`config.mk`:
```
export PLATFORM = asap7
export DESIGN_NAME = alu_arbiter
export DESIGN_NICKNAME = d
export VERILOG_FILES = /design/src/rtl/alu_arb_pkg.sv /design/src/rtl/alu.sv /design/src/rtl/rr_arbiter_2.sv /design/src/rtl/alu_arbiter.sv
export SDC_FILE = /design/constraint.sdc
export NUM_CORES = 1
export LEC_CHECK = 0
export BUFFER_PORTS_ARGS = -buffer_cell BUFx4_ASAP7_75t_R
export CELL_PAD_IN_SITES_DETAIL_PLACEMENT = 1
export CELL_PAD_IN_SITES_GLOBAL_PLACEMENT = 1
export CORE_ASPECT_RATIO = 1.75
export CORE_MARGIN = 1
export CORE_UTILIZATION = 45
export CORNER = WC
export DETAILED_ROUTE_END_ITERATION = 8
export GPL_TIMING_DRIVEN = 0
export PLACE_DENSITY_LB_ADDON = 0.1
export SLEW_MARGIN = 5
export SYNTH_ARGS = -nofsm -noshare
export SYNTH_HDL_FRONTEND = slang
export SYNTH_SLANG_ARGS = --single-unit
```
`constraint.sdc`:
```
# times in ps, capacitances in fF
create_clock -name clk -period 900 [get_ports clk]
set_clock_uncertainty 20 [all_clocks]
set_input_delay 135 -clock clk [delete_from_list [all_inputs] [get_ports clk]]
set_output_delay 135 -clock clk [all_outputs]
set_load 1 [all_outputs]
```
`src/rtl/alu_arb_pkg.sv`:
```
// Shared types and constants for the two-port ALU arbiter.
// State encoding, ALUControl codes and the captured request payload.
package alu_arb_pkg;

  typedef enum logic [1:0] {
    IDLE = 2'd0,
    EXEC = 2'd1,
    HOLD = 2'd2
  } state_t;

  localparam logic [2:0] ALU_ADD = 3'b000;
  localparam logic [2:0] ALU_SUB = 3'b001;
  localparam logic [2:0] ALU_AND = 3'b010;
  localparam logic [2:0] ALU_XOR = 3'b011;
  localparam logic [2:0] ALU_SLT = 3'b101;

  typedef struct packed {
    logic [31:0] a;
    logic [31:0] b;
    logic [2:0]  op;
  } req_t;

endpackage

```
`src/rtl/alu.sv`:
```
// 32-bit combinational ALU driven by a 3-bit ALUControl code.
// Unassigned codes (100, 110, 111) produce zero.
import alu_arb_pkg::*;

module alu (
  input  logic [31:0] a,
  input  logic [31:0] b,
  input  logic [2:0]  alu_control,
  output logic [31:0] result
);

  always_comb begin
    result = 32'd0;
    case (alu_control)
      ALU_ADD: result = a + b;
      ALU_SUB: result = a - b;
      ALU_AND: result = a & b;
      ALU_XOR: result = a ^ b;
      ALU_SLT: result = ($signed(a) < $signed(b)) ? 32'd1 : 32'd0;
      default: result = 32'd0;
    endcase
  end

endmodule

```
`src/rtl/rr_arbiter_2.sv`:
```
// Combinational 2-way round-robin pick; the pointer names the favoured port on a tie.
// A lone valid request always wins regardless of the pointer.
module rr_arbiter_2 (
  input  logic [1:0] valid,
  input  logic       ptr,
  output logic [1:0] grant
);

  always_comb begin
    grant = valid;
    if (valid == 2'b11) begin
      grant = ptr ? 2'b10 : 2'b01;
    end
  end

endmodule

```
`src/rtl/alu_arbiter.sv`:
```
// Round-robin sharing of one ALU between two valid/ready requesters; one op in flight.
// `ALU_ARB_STATS_EN enables per-port accept counters (otherwise they read 0).
import alu_arb_pkg::*;

module alu_arbiter #(
  parameter int CNT_W = 16
) (
  input  logic             clk,
  input  logic             rst_n,
  input  logic             req0_valid,
  output logic             req0_ready,
  input  logic [31:0]      req0_a,
  input  logic [31:0]      req0_b,
  input  logic [2:0]       req0_op,
  input  logic             req1_valid,
  output logic             req1_ready,
  input  logic [31:0]      req1_a,
  input  logic [31:0]      req1_b,
  input  logic [2:0]       req1_op,
  output logic             rsp_valid,
  input  logic             rsp_ready,
  output logic [31:0]      rsp_result,
  output logic             rsp_port,
  output logic [CNT_W-1:0] grant0_cnt,
  output logic [CNT_W-1:0] grant1_cnt
);

  state_t      state, state_nxt;
  logic        ptr;
  logic [1:0]  req_valid;
  logic [1:0]  grant;
  logic        accept;
  req_t        req0_pkt, req1_pkt;
  req_t        opnd;
  logic        opnd_port;
  logic [31:0] alu_y;

  assign req_valid = {req1_valid, req0_valid};
  assign req0_pkt  = '{a: req0_a, b: req0_b, op: req0_op};
  assign req1_pkt  = '{a: req1_a, b: req1_b, op: req1_op};

  rr_arbiter_2 u_rr (
    .valid (req_valid),
    .ptr   (ptr),
    .grant (grant)
  );

  alu u_alu (
    .a           (opnd.a),
    .b           (opnd.b),
    .alu_control (opnd.op),
    .result      (alu_y)
  );

  always_comb begin
    state_nxt  = state;
    req0_ready = 1'b0;
    req1_ready = 1'b0;
    accept     = 1'b0;
    case (state)
      IDLE: begin
        req0_ready = grant[0];
        req1_ready = grant[1];
        if (|grant) begin
          accept    = 1'b1;
          state_nxt = EXEC;
        end
      end
      EXEC:    state_nxt = HOLD;
      HOLD:    if (rsp_ready) state_nxt = IDLE;
      default: state_nxt = IDLE;
    endcase
  end

  always_ff @(posedge clk) begin
    if (!rst_n) begin
      state      <= IDLE;
      ptr        <= 1'b0;
      opnd       <= '0;
      opnd_port  <= 1'b0;
      rsp_valid  <= 1'b0;
      rsp_result <= 32'd0;
      rsp_port   <= 1'b0;
    end else begin
      state <= state_nxt;
      if (accept) begin
        opnd      <= grant[1] ? req1_pkt : req0_pkt;
        opnd_port <= grant[1];
        ptr       <= ~grant[1];
      end
      // HOLD is always entered with rsp_valid set, so HOLD+rsp_ready is the handshake.
      if (state == EXEC) begin
        rsp_result <= alu_y;
        rsp_port   <= opnd_port;
        rsp_valid  <= 1'b1;
      end else if (state == HOLD && rsp_ready) begin
        rsp_valid <= 1'b0;
      end
    end
  end

`ifdef ALU_ARB_STATS_EN
  logic [CNT_W-1:0] cnt0, cnt1;

  always_ff @(posedge clk) begin
    if (!rst_n) begin
      cnt0 <= '0;
      cnt1 <= '0;
    end else if (accept) begin
      if (grant[0]) cnt0 <= cnt0 + CNT_W'(1);
      if (grant[1]) cnt1 <= cnt1 + CNT_W'(1);
    end
  end

  assign grant0_cnt = cnt0;
  assign grant1_cnt = cnt1;
`else
  assign grant0_cnt = '0;
  assign grant1_cnt = '0;
`endif

endmodule

```
==> results.json <==
{
  "min_to": "rsp_result[9]",
  "hpwl_mm": 4.187,
  "power_leakage_nw": 2344,
  "power_frac_seq": 0.280,
  "p_per_area_nw_per_um2": 2647,
  "dr.first_iter.drc_count": 233,
  "drt-total-wl_mm": 4.984,
  "reg2regPathDepth": 12,
  "core-area_sq_um": 333.5,
  "crit_type": "reg2reg",
  "period_share": 0.8865,
  "yosys.cell_count.top_type": "OA21x2",
  "syn_avg_cell_area_sq_um": 0.1157,
  "clock_latency_ps": 86,
  "cts_tree": "built",
  "cts_buffers": 9,
  "die_w_microns": 15.93,
  "grt_pass1_vias": 13040,
  "drive_gt1_frac": 0.5263,
  "pin_count": 207,
  "crit_arrival_ps": 847,
  "setup_viol": 0,
  "final.min_clock_period_ps": 797.9,
  "fmax_mhz": 1253,
  "netlist_top_cells_count": "OA21x2 (160), BUFx2 (127), INVx1 (107)",
  "syn_inst": 1320,
  "holdPathStages": 1,
  "yosys.area.top_type_share": 0.2004,
  "crit_path_end_kind": "flop",
  "p_clk_frac": 0.171,
  "drc": 0,
  "fin_tns_setup_ps": 0,
  "wl_m2_mm": 1.459,
  "reg2reg_setup_slack_ps": 102,
  "worstReg2RegEnd": "rsp_result[28]",
  "yosysUniqueCellTypes": 42,
  "rows": 89,
  "cts_resized": 0,
  "finalPower_uw": 476.8,
  "crit_fanout": 8,
  "p_sw_frac": 0.3786,
  "async_flop_share": 0,
  "synth-seq-area-share": 0.2004,
  "peakVddDrop_mv": 0.9208,
  "htreeDepth": 3,
  "drv_cap": 0,
  "grt_pass1_wl_mm": 7.233,
  "status": "finished, final reports clean",
  "synthTopCellsByArea": "DFFHQNx1 (20%), OA21x2 (11%), AO22x1 (7.3%), BUFx2 (6.1%), NOR2x1 (5.0%)",
  "reg2reg_from": "opnd[36]",
  "rsz0062_at_grt": "false",
  "hold_viol_final": 0,
  "tightestPinTransition_ps": 170.3,
  "fin_util": 0.5401,
  "fillers": 2545,
  "grt_max_degree": 19,
  "slew_viol_final": 0,
  "cts_setup_buffers": 0,
  "p_int_uw": 293.9,
  "portBuffers": 174,
  "avgRoutedWirePerCell_microns": 2.899,
  "hold_path_startpoint": "rsp_result[9]",
  "area_growth_pct": 17.88,
  "clkTransAtPathRegs_ps": 33,
  "crit_required_ps": 949,
  "die_h_microns": 26.37,
  "synth_top_cell_by_area": "DFFHQNx1",
  "gp_congestion": 0.6495,
  "cts-root-buf": "BUFx8",
  "p_comb_frac": 0.549,
  "start_kind": "flop",
  "vias_per_cell": 7.583,
  "grt.overflow.total": 0,
  "nNetsFinal": 1677,
  "ctsHoldBuffers": 0,
  "cts.sinks": 105,
  "slew-limit-headroom": 0.4677,
  "synthesis.area_sq_um": 152.8,
  "diodes": 0,
  "yosysWarnings": 1,
  "hold_class": "reg2reg",
  "dieArea_sq_um": 420.1,
  "routed-wl-m4_microns": 303,
  "ys.flop_type": "DFFHQNx1",
  "drt_first_pass_iters": 4,
  "clockBufferDepth": 2,
  "vias": 13040,
  "synth_seq_cells": 105,
  "initial_utilization": 0.4581,
  "antenna_left": 0,
  "grt_usage": 0.1435,
  "wl_m3_mm": 2.752,
  "p_switching_uw": 180.5
}
[per-stage QoR]
| step | area, sq um | worst slack (ps) | hold slack, ps | instances |
|---|---|---|---|---|
| CTS | 180.1 | 104.6 | 71.92 | 1719 |
| global route | 180.1 | 87.47 | 74.56 | 1719 |
| floorplan | 154.1 | 197.4 | 62.34 | 1351 |
| detailed placement | 177.1 | 105.6 | 70.56 | 1703 |
| global placement | 177.1 | 112.9 | 71.13 | 1703 |
| finish | 180.1 | 102.1 | 70.70 | 1719 |
[metal layers]
layer | part of all wire | global-route usage | up-vias
M4 | 0.061 | 0.03381 | 214
M3 | 0.55 | 0.3366 | 628
M2 | 0.29 | 0.2307 | 7170
M5 | 0.091 | 0.08554 | 2
M1 | - | - | 5019
M7 | 0.0032 | 0.003968 | -
M6 | 0 | 0 | 2
[cell families (layout without fill, tap and decap cells)]
family / Yosys count / after routing / share of synthesized area
xor+xnor: 60 / 60 / 0.06365
other cells: 1 / 32 / 0.0002863
flops: 105 / 105 / 0.2004
fa+ha+maj: 35 / 35 / 0.03101
simple gates: 390 / 390 / 0.2266
compound gates: 471 / 471 / 0.3696
buf+inv: 258 / 448 / 0.1084
[final cells by class]
class	count	area, sq um	area share
Multi-Input combinational cell	956	105.6	0.5861
Sequential cell	105	30.62	0.1700
Timing Repair Buffer	174	17.76	0.09860
Buffer	151	11.88	0.06598
Tap cell	178	5.190	0.02882
Inverter	107	4.680	0.02599
Clock buffer	11	2.085	0.01158
Tie cell	32	1.400	0.007771
Clock inverter	5	0.9331	0.005181
[cell usage in the layout (no fill, tap or decap), drive strengths merged, types with 11 or more instances in the layout]
master	n
BUF	336
OA21	160
INV	110
DFFHQN	105
NOR2	88
AO22	85
AND2	83
OR2	76
AO21	53
NAND2	52
OA211	44
XNOR2	43
MAJ	33
OR3	33
TIELO	32
AO221	31
AND3	25
AO32	21
OAI21	20
OR4	19
XOR2	17
AND4	12
AOI221	11
AOI211	11
[power by group through the flow]
stage	sequential [mW]	clock, mW	combinational (mW)
6_report	0.133	0.0816	0.262
5_1_grt	0.134	0.0852	0.272
4_1_cts	0.134	0.0820	0.260
3_5_place_dp	0.138	0	0.260
3_3_place_gp	0.137	0	0.257
2_1_floorplan	0.136	0	0.206
[worst max-delay path by stage]
stage          startpoint        endpoint  slack, ps  depth (start not counted)
2_1_floorplan    opnd[36]  rsp_result[28]        197                         12
3_3_place_gp     opnd[36]  rsp_result[28]        113                         12
3_5_place_dp     opnd[36]  rsp_result[28]        106                         12
4_1_cts          opnd[36]  rsp_result[28]        105                         12
5_1_grt          opnd[36]  rsp_result[28]         87                         12
6_report         opnd[36]  rsp_result[28]        102                         12
[flip-flops by register name (all words and copies together), names as in the netlist]
register	count
rsp_port	1
state	2
rsp_valid	1
opnd_port	1
ptr	1
opnd	67
rsp_result	32
[worst max-delay path, cell delays in order, from the launching register on]
cell	delay, ps
DFFHQNx1	137
INVx1	61
FAx1	62
MAJx2	58
MAJx2	53
OA211x2	63
OA21x2	50
OA31x2	47
OA211x2	57
XOR2x2	53
AO221x1	43
OA211x2	45
BUFx6f	24
Power figures use the tool's default switching activity.
